**config.mk**
```make
export PLATFORM = asap7
export DESIGN_NAME = cfg_sreg_loader
export DESIGN_NICKNAME = d
export VERILOG_FILES = /design/src/rtl/cfg_sreg_pkg.sv /design/src/rtl/cfg_sclk_gen.sv /design/src/rtl/cfg_sreg_loader.sv
export SDC_FILE = /design/constraint.sdc
export NUM_CORES = 1
export LEC_CHECK = 0
export BUFFER_PORTS_ARGS = -buffer_cell BUFx3_ASAP7_75t_R
export CORE_MARGIN = 1
export CORE_UTILIZATION = 35
export CORNER = TC
export CTS_CLUSTER_SIZE = 16
export DETAILED_ROUTE_END_ITERATION = 6
export SLEW_MARGIN = 10
export SYNTH_ARGS = -nofsm -noshare
export SYNTH_HDL_FRONTEND = slang
export SYNTH_HIERARCHICAL = 1
export SYNTH_MINIMUM_KEEP_SIZE = 0
export SYNTH_SLANG_ARGS = --single-unit
export TNS_END_PERCENT = 100
```
**constraint.sdc**
```tcl
# times in ps, capacitances in fF
create_clock -name wb_clk_i -period 280 [get_ports wb_clk_i]
set_input_delay 28 -clock wb_clk_i [delete_from_list [all_inputs] [get_ports wb_clk_i]]
set_output_delay 28 -clock wb_clk_i [all_outputs]
set_load 3 [all_outputs]
```
**src/rtl/cfg_sreg_pkg.sv**
```systemverilog
// Shared state type and default sizing for the configuration shift-register loader.
package cfg_sreg_pkg;

    localparam int CFG_SREG_WIDTH = 32;
    localparam int CFG_SCLK_DIV   = 4;

    typedef enum logic [1:0] {
        IDLE,
        LOW,
        HIGH,
        LATCH
    } state_t;

endpackage

```
**src/rtl/cfg_sclk_gen.sv**
```systemverilog
// Phase timer: pulses o_phase_end on the last cycle of every CLKDIV-cycle phase
// while enabled; held at zero when disabled or in reset.
module cfg_sclk_gen
    import cfg_sreg_pkg::*;
#(
    parameter int CLKDIV = CFG_SCLK_DIV
) (
    input  logic i_clk,
    input  logic i_rst,
    input  logic i_en,
    output logic o_phase_end
);

    localparam int            CW   = $clog2(CLKDIV + 1);
    localparam logic [CW-1:0] LAST = CW'(CLKDIV - 1);

    logic [CW-1:0] r_cnt;
    logic          w_phase_end;

    assign w_phase_end = i_en && (r_cnt == LAST);

    always_ff @(posedge i_clk) begin
        if (i_rst || !i_en || w_phase_end) begin
            r_cnt <= '0;
        end else begin
            r_cnt <= r_cnt + CW'(1);
        end
    end

    assign o_phase_end = w_phase_end;

endmodule

```
**src/rtl/cfg_sreg_loader.sv**
```systemverilog
// Serializes a parallel configuration word onto sclk_o/sdata_o, captures sdo_i
// for readback and strobes latch_o once the last bit has been shifted.
module cfg_sreg_loader
    import cfg_sreg_pkg::*;
#(
    parameter int WIDTH     = CFG_SREG_WIDTH,
    parameter int CLKDIV    = CFG_SCLK_DIV,
    parameter bit MSB_FIRST = 1'b1
) (
    input  logic             wb_clk_i,
    input  logic             wb_rst_i,
    input  logic             cmd_valid_i,
    output logic             cmd_ready_o,
    input  logic [WIDTH-1:0] cmd_data_i,
    output logic             busy_o,
    output logic             done_o,
    output logic [WIDTH-1:0] rdata_o,
    output logic             sclk_o,
    output logic             sdata_o,
    input  logic             sdo_i,
    output logic             latch_o
);

    localparam int            BW       = $clog2(WIDTH + 1);
    localparam logic [BW-1:0] LAST_BIT = BW'(WIDTH - 1);

    state_t           r_state, w_state_nxt;
    logic [WIDTH-1:0] r_shift, r_rdata, w_sdo_ext, w_cap;
    logic [BW-1:0]    r_bit;
    logic             w_en, w_phase_end, w_accept, w_last_bit;
    logic             r_ready, r_busy, r_done, r_sclk, r_sdata, r_latch;
    logic             w_ready_nxt, w_busy_nxt, w_done_nxt, w_sclk_nxt, w_latch_nxt;

    assign w_en       = (r_state != IDLE);
    assign w_accept   = r_ready && cmd_valid_i;
    assign w_last_bit = (r_bit == LAST_BIT);

    cfg_sclk_gen #(
        .CLKDIV (CLKDIV)
    ) u_sclk_gen (
        .i_clk       (wb_clk_i),
        .i_rst       (wb_rst_i),
        .i_en        (w_en),
        .o_phase_end (w_phase_end)
    );

    always_comb begin
        w_state_nxt = r_state;
        case (r_state)
            IDLE:    if (w_accept)    w_state_nxt = LOW;
            LOW:     if (w_phase_end) w_state_nxt = HIGH;
            HIGH:    if (w_phase_end) w_state_nxt = w_last_bit ? LATCH : LOW;
            LATCH:   if (w_phase_end) w_state_nxt = IDLE;
            default:                  w_state_nxt = IDLE;
        endcase
    end

    // Outputs are decoded from the next state so every port comes straight from a flop.
    always_comb begin
        w_busy_nxt  = (w_state_nxt != IDLE);
        w_ready_nxt = !w_busy_nxt;
        w_sclk_nxt  = (w_state_nxt == HIGH);
        w_latch_nxt = (w_state_nxt == LATCH);
        w_done_nxt  = (r_state == LATCH) && w_phase_end;
    end

    always_ff @(posedge wb_clk_i) begin
        if (wb_rst_i) begin
            r_state <= IDLE;
            r_ready <= 1'b1;
            r_busy  <= 1'b0;
            r_done  <= 1'b0;
            r_sclk  <= 1'b0;
            r_latch <= 1'b0;
        end else begin
            r_state <= w_state_nxt;
            r_ready <= w_ready_nxt;
            r_busy  <= w_busy_nxt;
            r_done  <= w_done_nxt;
            r_sclk  <= w_sclk_nxt;
            r_latch <= w_latch_nxt;
        end
    end

    always_comb begin
        w_sdo_ext    = '0;
        w_sdo_ext[0] = sdo_i;
        if (MSB_FIRST) begin
            w_cap = (r_rdata << 1) | w_sdo_ext;
        end else begin
            w_cap = (r_rdata >> 1) | (w_sdo_ext << (WIDTH - 1));
        end
    end

    // The first bit goes straight to sdata_o on accept; r_shift keeps the rest queued.
    always_ff @(posedge wb_clk_i) begin
        if (wb_rst_i) begin
            r_shift <= '0;
            r_rdata <= '0;
            r_bit   <= '0;
            r_sdata <= 1'b0;
        end else if (w_accept) begin
            r_rdata <= '0;
            r_bit   <= '0;
            if (MSB_FIRST) begin
                r_sdata <= cmd_data_i[WIDTH-1];
                r_shift <= cmd_data_i << 1;
            end else begin
                r_sdata <= cmd_data_i[0];
                r_shift <= cmd_data_i >> 1;
            end
        end else if (w_phase_end) begin
            if (r_state == LOW) begin
                r_rdata <= w_cap;
            end else if ((r_state == HIGH) && !w_last_bit) begin
                r_bit   <= r_bit + BW'(1);
                r_sdata <= MSB_FIRST ? r_shift[WIDTH-1] : r_shift[0];
                r_shift <= MSB_FIRST ? (r_shift << 1) : (r_shift >> 1);
            end
        end
    end

    assign cmd_ready_o = r_ready;
    assign busy_o      = r_busy;
    assign done_o      = r_done;
    assign sclk_o      = r_sclk;
    assign sdata_o     = r_sdata;
    assign latch_o     = r_latch;
    assign rdata_o     = r_rdata;

endmodule

```
==> metrics.txt, run 1 <==
Starting Density 35.7%; Hold Violations, Final 0; Post-Syn Nets 438; final instance area 66.0 um2; Synth Instances 402; Final setup viols 0; min-delay src wb_rst_i; area occupied by multi-input gates 21.8 um2; height of the die 14.1 um; CTS Root Cell BUFx4; clock slew at reported path FFs 25 ps; Net count, final 572; final period utilization 96.4%; Worst Hold Path EP sclk_o$_SDFF_PP0_; sequential cell area fraction in the yosys report 45.7%; CP top delay family simple AND/OR/NAND/NOR gates; clock sinks 80; Crit Path Max Fanout 20; register area 23.3 um2; first-pass GRT wire length 1660 um; DRC 0; antenna violation net count after detailed routing 0; Hold Path Cell Cnt 3; die width 14.1 um; largest net degree at the start of global routing 67; startpoint types flip-flop; FFs w/ async S/R, synth 0%; 1st-pass router iterations 4; share of cells above drive strength 1 41.8%; HPWL Detailed 646 um; critical path, cell by cell OR4x2 -> OR3x2 -> BUFx6f -> AO21x1 -> AO32x1; Reg2Reg Setup Slack 10 ps; max-slew violations 0; worst setup margin 10.2 ps; leakage power 67.2 nW; maxcap violations 0; worst slack, placed 13.0 ps; H-Tree Depth 3; status finished, final reports clean; WP data required 338 ps; synth warn 33; die area 198 um2; Max VDD drop 2.42 mV; Slew headroom 55.6%; Top-Level Pins 74; via count 3949; Skew-Pair Late Insertion Delay 64 ps; CTS tree done; Num CTS Buffers 9; Area after DPL 59.6 um2; Row Count 44; Area Growth Syn to Fin 29.2%; RSZ-0062 raised after global routing false; worst-margin pin slew 142 ps; vias per cell 6.28; Initial DRC Count 122; WP data arrival 328 ps; gpl congestion 0.524; # diodes 0; Critical Path Sink Type flip-flop; clock tree buffer depth 2; Main synth FF type DFFHQNx1; FF-to-FF End r_shift[12]$_SDFFE_PP0P_; average cell area after synthesis 0.127 um2; Routed WL per cell 1.56 um; R2R cell count 5; slowest stage delay, CP 65 ps; critical path type flip-flop to flip-flop; slowest CP cell DFFHQNx1; pwr/cell area 9740 nW/um2; PortBufs 73; Hold WC Path Type primary input to flip-flop; R2R Path Start r_bit[2]$_SDFFE_PP0P_; Final Critical Period 270 ps; Overall Global Routing Usage 6.43%; fmax 3710 MHz; grt total ovfl 0; Post-Syn Area 51.1 um2; FF+latch count, synth 80; final wirelength 983 um; hold slack 5.99 ps; Core ar. 143 um2; vias in the first global route 3844; CP bufs+invs 1; Setup Skew 4.41 ps; Total Power 0.643 mW; post-synth cell types 26; Fill cells 736
-- registers in the layout, summed over array words and instances (netlist names), 2 cells and up --
name and count:
rdata_o 32, r_state 2, r_shift 31, u_sclk_gen/r_cnt 3, r_bit 6
-- kinds of logic (layout without fill, tap and decap cells) --
| logic type | count (synthesis) | after routing | share of synthesized area [%] |
|---|---|---|---|
| xor+xnor | 1 | 1 | 0.342 |
| buf+inv | 108 | 247 | 11.7 |
| simple gates | 103 | 103 | 18.3 |
| flops | 80 | 80 | 45.7 |
| compound gates | 110 | 110 | 24.0 |
-- report_power, final --
group | internal (mW) | switching (mW)
sequential | 0.350 | 0.00373
combinational | 0.0405 | 0.0312
clock | 0.103 | 0.114
total | 0.494 | 0.149
-- repair_timing --
| action | CTS | global route |
|---|---|---|
| setup buffers | 0 | 0 |
| hold buffers | 63 | 0 |
| endpoints found under the hold margin | 36 | 0 |
| setup endpoints to repair | 0 | 1 |
| gates resized for setup | 0 | 2 |
-- worst reg2reg max path, stage by stage, from the launching register on --
cell and delay, ps:
DFFHQNx1 65, OR4x2 58, OR3x2 51, BUFx6f 32, AO21x1 27, AO32x1 31
-- area by class of cell --
type                       count  share of cell area (%)
tap                           88                    3.89
inverter                      76                    5.08
multi-input combinational    214                    33.0
sequential                    80                    35.3
clock inverter                 1                   0.110
timing repair buffer         155                    20.0
clock buffer                  15                    2.52
-- metal layers --
metal / vias to the layer above / track usage, % / share of wire (%) / wire length [um]
M7: - / 0 / 0 / 0
M6: 0 / 0 / 0 / 0
M4: 56 / 1.88 / 6.6 / 65
M2: 2069 / 14.5 / 41 / 404
M3: 185 / 12.1 / 48 / 467
M1: 1639 / - / - / -
M5: 0 / 2.98 / 4.7 / 46
-- cell usage in the layout, fill, tap and decap left out, drive strengths merged --
cell type  instances
NOR2               5
AND3              10
XOR2               1
OA21               1
OR5                1
AOI21              2
BUF              170
NOR3               2
INV               77
OA211             38
AO21              30
AO221              1
AOI211             5
OAI21              5
AND4               4
NAND2             37
OR3               36
AO32              28
AND2               4
DFFHQN            80
OR4                1
OR2                3
-- Yosys cell counts, drive strengths merged (2+ instances only) --
library cell	count	area, um2
NOR3	2	0.321
DFFHQN	80	23.3
OA211	38	4.43
AO21	30	2.62
NOR2	5	0.437
AOI211	5	0.875
BUF	32	2.61
NAND2	37	3.24
AO32	28	3.27
OAI21	5	0.583
OR3	36	3.16
OR2	3	0.262
AND4	4	0.467
INV	76	3.35
AND3	10	0.875
AOI21	2	0.233
AND2	4	0.350
-- stage by stage --
| stage | setup TNS (ps) | util (%) | instances |
|---|---|---|---|
| after floorplan | -220 | - | 402 |
| after global placement | 0 | 41.6 | 550 |
| after detailed placement | 0 | 41.6 | 550 |
| after CTS | 0 | 46.1 | 629 |
| after global routing | 0 | 46.1 | 629 |
| final | 0 | 46.1 | 629 |
-- worst max-delay path by stage --
| stage | from | to | slack [ps] | depth (start not counted) |
|---|---|---|---|---|
| 2_1_floorplan | r_state[0]$_SDFF_PP0_ | r_shift[10]$_SDFFE_PP0P_ | -5 | 9 |
| 3_3_place_gp | r_state[0]$_SDFF_PP0_ | rdata_o[28]$_SDFFE_PP0P_ | 17 | 8 |
| 3_5_place_dp | r_state[1]$_SDFF_PP0_ | r_bit[1]$_SDFFE_PP0P_ | 13 | 8 |
| 4_1_cts | r_state[1]$_SDFF_PP0_ | r_shift[1]$_SDFFE_PP0P_ | 9 | 9 |
| 5_1_grt | r_bit[2]$_SDFFE_PP0P_ | r_shift[14]$_SDFFE_PP0P_ | 2 | 5 |
| 6_report | r_bit[2]$_SDFFE_PP0P_ | r_shift[12]$_SDFFE_PP0P_ | 10 | 5 |
No activity file was read; power rests on OpenSTA's default activity.
==> inputs of run 2 (changes only) <==
- CORE_UTILIZATION: 35 -> 40
==> metrics.txt, run 2 (synthesis results as in run 1) <==
Final Critical Period 273 ps; Core ar. 124 um2; Overall Global Routing Usage 7.02%; Logic pwr share 11.5%; leakage power 66.7 nW; Crit Path Max Fanout 34; Internal Pwr Total 0.483 mW; HPWL Detailed 635 um; Hold WC Path Type primary input to flip-flop; Largest register FFs 32; Clock Power Share 32.5%; DRC 0; WP data arrival 331 ps; critical path type flip-flop to flip-flop; final period utilization 97.4%; R2R cell count 8; most frequent cells in the layout BUFx3, DFFHQNx1, INVx1; Slew headroom 79.2%; height of the die 13.3 um; clock sinks 80; Hold Violations, Final 0; PortBufs 73; Final setup viols 0; GR Layer Usage M4 2.35%; Starting Density 41.1%; Switching Fraction 23.5%; clock slew at reported path FFs 24 ps; NetSw 0.149 mW; 1st-pass router iterations 3; Reg2Reg Setup Slack 7 ps; sequential power share 56.0%; WP data required 339 ps; status finished, final reports clean; Num CTS Buffers 9; first-pass GRT wire length 1650 um; share of cells above drive strength 1 41.8%; Routed WL per cell 1.61 um; via count 4038; Skew-Pair Late Insertion Delay 64 ps; Setup Skew 4.82 ps; die area 177 um2; pwr/cell area 9620 nW/um2; Net count, final 573; Area after DPL 59.3 um2; Initial DRC Count 107; Max VDD drop 4.58 mV; GR Layer Usage M3 12.7%; worst-margin pin slew 66.4 ps; M2 wire length 405 um; startpoint types flip-flop; GR peak layer M2; routed wl M3 457 um; maxcap violations 0; CTS tree done; antenna violation net count after detailed routing 0; vias in the first global route 3838; Hold Path Cell Cnt 3; grt total ovfl 0; gpl congestion 0.524; # diodes 0; max-slew violations 0; fmax 3670 MHz; Row Count 41; final wirelength 1000 um; H-Tree Depth 3; Top-Level Pins 74; commonest non-fill, non-tap cell in the layout BUFx3; largest net degree at the start of global routing 53; final instance area 65.6 um2; Area Growth Syn to Fin 28.5%; M2 usage 16.0%; clock tree buffer depth 2; RSZ-0062 raised after global routing true; CTS Root Cell BUFx4; Critical Path Sink Type flip-flop; die width 13.3 um; routed wl M4 79 um; hold slack 3.28 ps; vias per cell 6.48
-- run 2: cell types whose count changed in the layout (fill, tap and decap cells not counted), sizes merged --
cell,previous run,this run
BUF,170,169
INV,77,78
-- run 2: worst max-delay path, cell delays in order (launching register included) --
cell,delay (ps)
DFFHQNx1,59
NAND2x1,25
NAND2x1,13
NOR2x1,14
BUFx3,28
AND3x1,36
BUFx10,34
NAND2x1,12
OA211x2,36
-- run 2: area by class of cell --
type                    instances  area (um2)
clock buffers                  13        1.43
multi-input cells             214        21.8
well taps                      82        2.39
clock inverters                 2       0.146
repair buffers                156        13.2
fillers                       682        58.7
inverters                      76        3.35
flip-flops and latches         80        23.3
-- run 2: through the flow --
stage                     utilization, %  TNS, ps  cells  setup slack (ps)  power, mW
after floorplan                        -     -220    402             -5.09      0.408
after global placement              47.7        0    544              11.2      0.424
after detailed placement            47.7        0    544              7.07      0.425
after CTS                           52.6        0    622              2.87      0.635
after global routing                52.8    -11.9    623             -2.77      0.649
final                               52.8        0    623              7.35      0.631
-- run 2: repair_timing --
action	CTS	global route
setup endpoints to repair	0	21
endpoints found under the hold margin	36	0
setup buffers	0	1
hold buffers	63	0
resized for setup	0	3
-- run 2: power groups by stage --
| stage | sequential [mW] | clock [mW] | combinational [mW] |
|---|---|---|---|
| finish | 0.354 | 0.205 | 0.0726 |
| global route | 0.354 | 0.219 | 0.0763 |
| CTS | 0.354 | 0.209 | 0.0719 |
| detailed placement | 0.368 | 0 | 0.0570 |
| floorplan | 0.368 | 0 | 0.0401 |
| global placement | 0.368 | 0 | 0.0566 |
-- run 2: final timing paths --
path | from | end
max | r_state[1]$_SDFF_PP0_ | rdata_o[3]$_SDFFE_PP0P_
min | wb_rst_i | sclk_o$_SDFF_PP0_
max reg2reg | r_state[1]$_SDFF_PP0_ | rdata_o[3]$_SDFFE_PP0P_
min reg2reg | u_sclk_gen/r_cnt[2]$_SDFF_PP0_ | u_sclk_gen/r_cnt[2]$_SDFF_PP0_
-- run 2: per-layer routing --
layer,up-vias,part of all wire [%]
M7,-,0
M6,0,0
M5,0,5.8
M4,53,7.9
M3,213,46
M2,2131,41
M1,1641,-
==> inputs of run 3 (changes only) <==
- CORE_ASPECT_RATIO: not set -> 1.75
==> metrics.txt, run 3 (synthesis results as in run 1) <==
Max VDD drop 2.29 mV; clock sinks 80; antenna violation net count after detailed routing 0; final instance area 66.5 um2; die width 10.5 um; critical path type flip-flop to flip-flop; DRC 0; Net count, final 574; CTS Root Cell BUFx4; Routed WL per cell 1.50 um; placed cell count 573; Starting Density 40.6%; Logic pwr share 11.4%; Final Critical Period 275 ps; Area after DPL 60.2 um2; final wirelength 980 um; share of cells above drive strength 1 41.9%; Slew headroom 73.1%; first-pass GRT wire length 1660 um; final period utilization 98.2%; largest net degree at the start of global routing 67; vias in the first global route 4045; pwr/cell area 9450 nW/um2; Top-Level Pins 74; setup TNS 0 ps; Clock Power Share 32.4%; commonest non-fill, non-tap cell in the layout BUFx3; NetSw 0.146 mW; max-slew violations 0; gpl congestion 0.507; Initial DRC Count 92; H-Tree Depth 3; Layout Utilization 52.9%; maxcap violations 0; sequential power share 56.2%; Largest register FFs 32; Finished Layout Cells 652; leakage power 67.0 nW; Core ar. 126 um2; die area 179 um2; Hold WC Path Type primary input to flip-flop; Critical Path Sink Type flip-flop; fmax 3640 MHz; HPWL Detailed 663 um; Internal Pwr Total 0.482 mW; Switching Fraction 23.3%; Setup Skew 4.13 ps; Total Power 0.629 mW; Hold Violations, Final 0; Fill cells 717; vias per cell 6.05; PortBufs 73; height of the die 17.0 um; area occupied by multi-input gates 21.8 um2; register area 23.3 um2; WP data required 332 ps; clock tree buffer depth 2; Crit Path Max Fanout 33; CTS tree done; Area Growth Syn to Fin 30.3%; # diodes 0; Overall Global Routing Usage 7.00%; clock slew at reported path FFs 24 ps; worst-margin pin slew 86.2 ps; startpoint types flip-flop; Skew-Pair Late Insertion Delay 63 ps; Row Count 55; via count 3947; 1st-pass router iterations 3; WP data arrival 327 ps; most frequent cells in the layout BUFx3, DFFHQNx1, INVx1; status finished, final reports clean; Num CTS Buffers 9; grt total ovfl 0; Final setup viols 0
==> run 3: cell count changes in the layout (fill, tap and decap cells not counted) <==
| cell | change |
|---|---|
| BUFx10 | -1 |
| BUFx6f | +2 |
==> run 3: path summary, 6_finish.rpt <==
kind | slack [ps] | depth (start not counted) | endpoint | from
max | 5 | 9 | r_shift[1]$_SDFFE_PP0P_ | r_state[0]$_SDFF_PP0_
max reg2reg | 5 | 9 | r_shift[1]$_SDFFE_PP0P_ | r_state[0]$_SDFF_PP0_
min reg2reg | 65 | 2 | u_sclk_gen/r_cnt[2]$_SDFF_PP0_ | u_sclk_gen/r_cnt[2]$_SDFF_PP0_
min | 3 | 3 | sclk_o$_SDFF_PP0_ | wb_rst_i
==> run 3: power by group through the flow <==
| stage | Clock (mW) | Sequential (mW) | Combinational, mW |
|---|---|---|---|
| 2_1_floorplan | 0 | 0.368 | 0.0401 |
| 3_5_place_dp | 0 | 0.368 | 0.0571 |
| 3_3_place_gp | 0 | 0.368 | 0.0568 |
| 4_1_cts | 0.208 | 0.354 | 0.0720 |
| 5_1_grt | 0.217 | 0.354 | 0.0754 |
| 6_report | 0.204 | 0.354 | 0.0715 |
==> run 3: repair_timing <==
item                                    4_1_cts  5_1_grt
gates resized for setup                       0        1
endpoints found under the setup margin        0       30
hold buffers                                 63        0
setup buffers                                 0        1
endpoints found under the hold margin        36        0
==> run 3: cell type report <==
| class | instances | area share, % |
|---|---|---|
| clock inverter | 2 | 0.219 |
| timing repair buffer | 157 | 20.0 |
| tap | 110 | 4.82 |
| clock buffer | 13 | 2.15 |
| inverter | 76 | 5.04 |
| multi-input combinational | 214 | 32.8 |
| sequential | 80 | 35.1 |
==> run 3: through the flow <==
step	hold slack, ps	setup WS, ps
floorplan	35.0	-5.09
global placement	50.5	12.6
detailed placement	50.7	9.55
CTS	1.60	2.33
global route	1.32	-0.809
finish	3.03	4.98
==> run 3: worst max-delay path, stage by stage (launching register included) <==
cell	delay [ps]
DFFHQNx1	60
NAND2x1	16
NAND2x1	15
NOR2x1	17
BUFx3	23
AND3x1	20
BUFx6f	28
AO221x2	43
AOI21x1	12
BUFx2	20
==> run 3: metal layers <==
metal,routed length [um],vias up,track usage (%)
M1,-,1642,-
M2,340,2104,12.9
M3,523,151,15.8
M4,67,50,2.20
M5,49,0,2.87
M6,0,0,0
M7,0,-,0
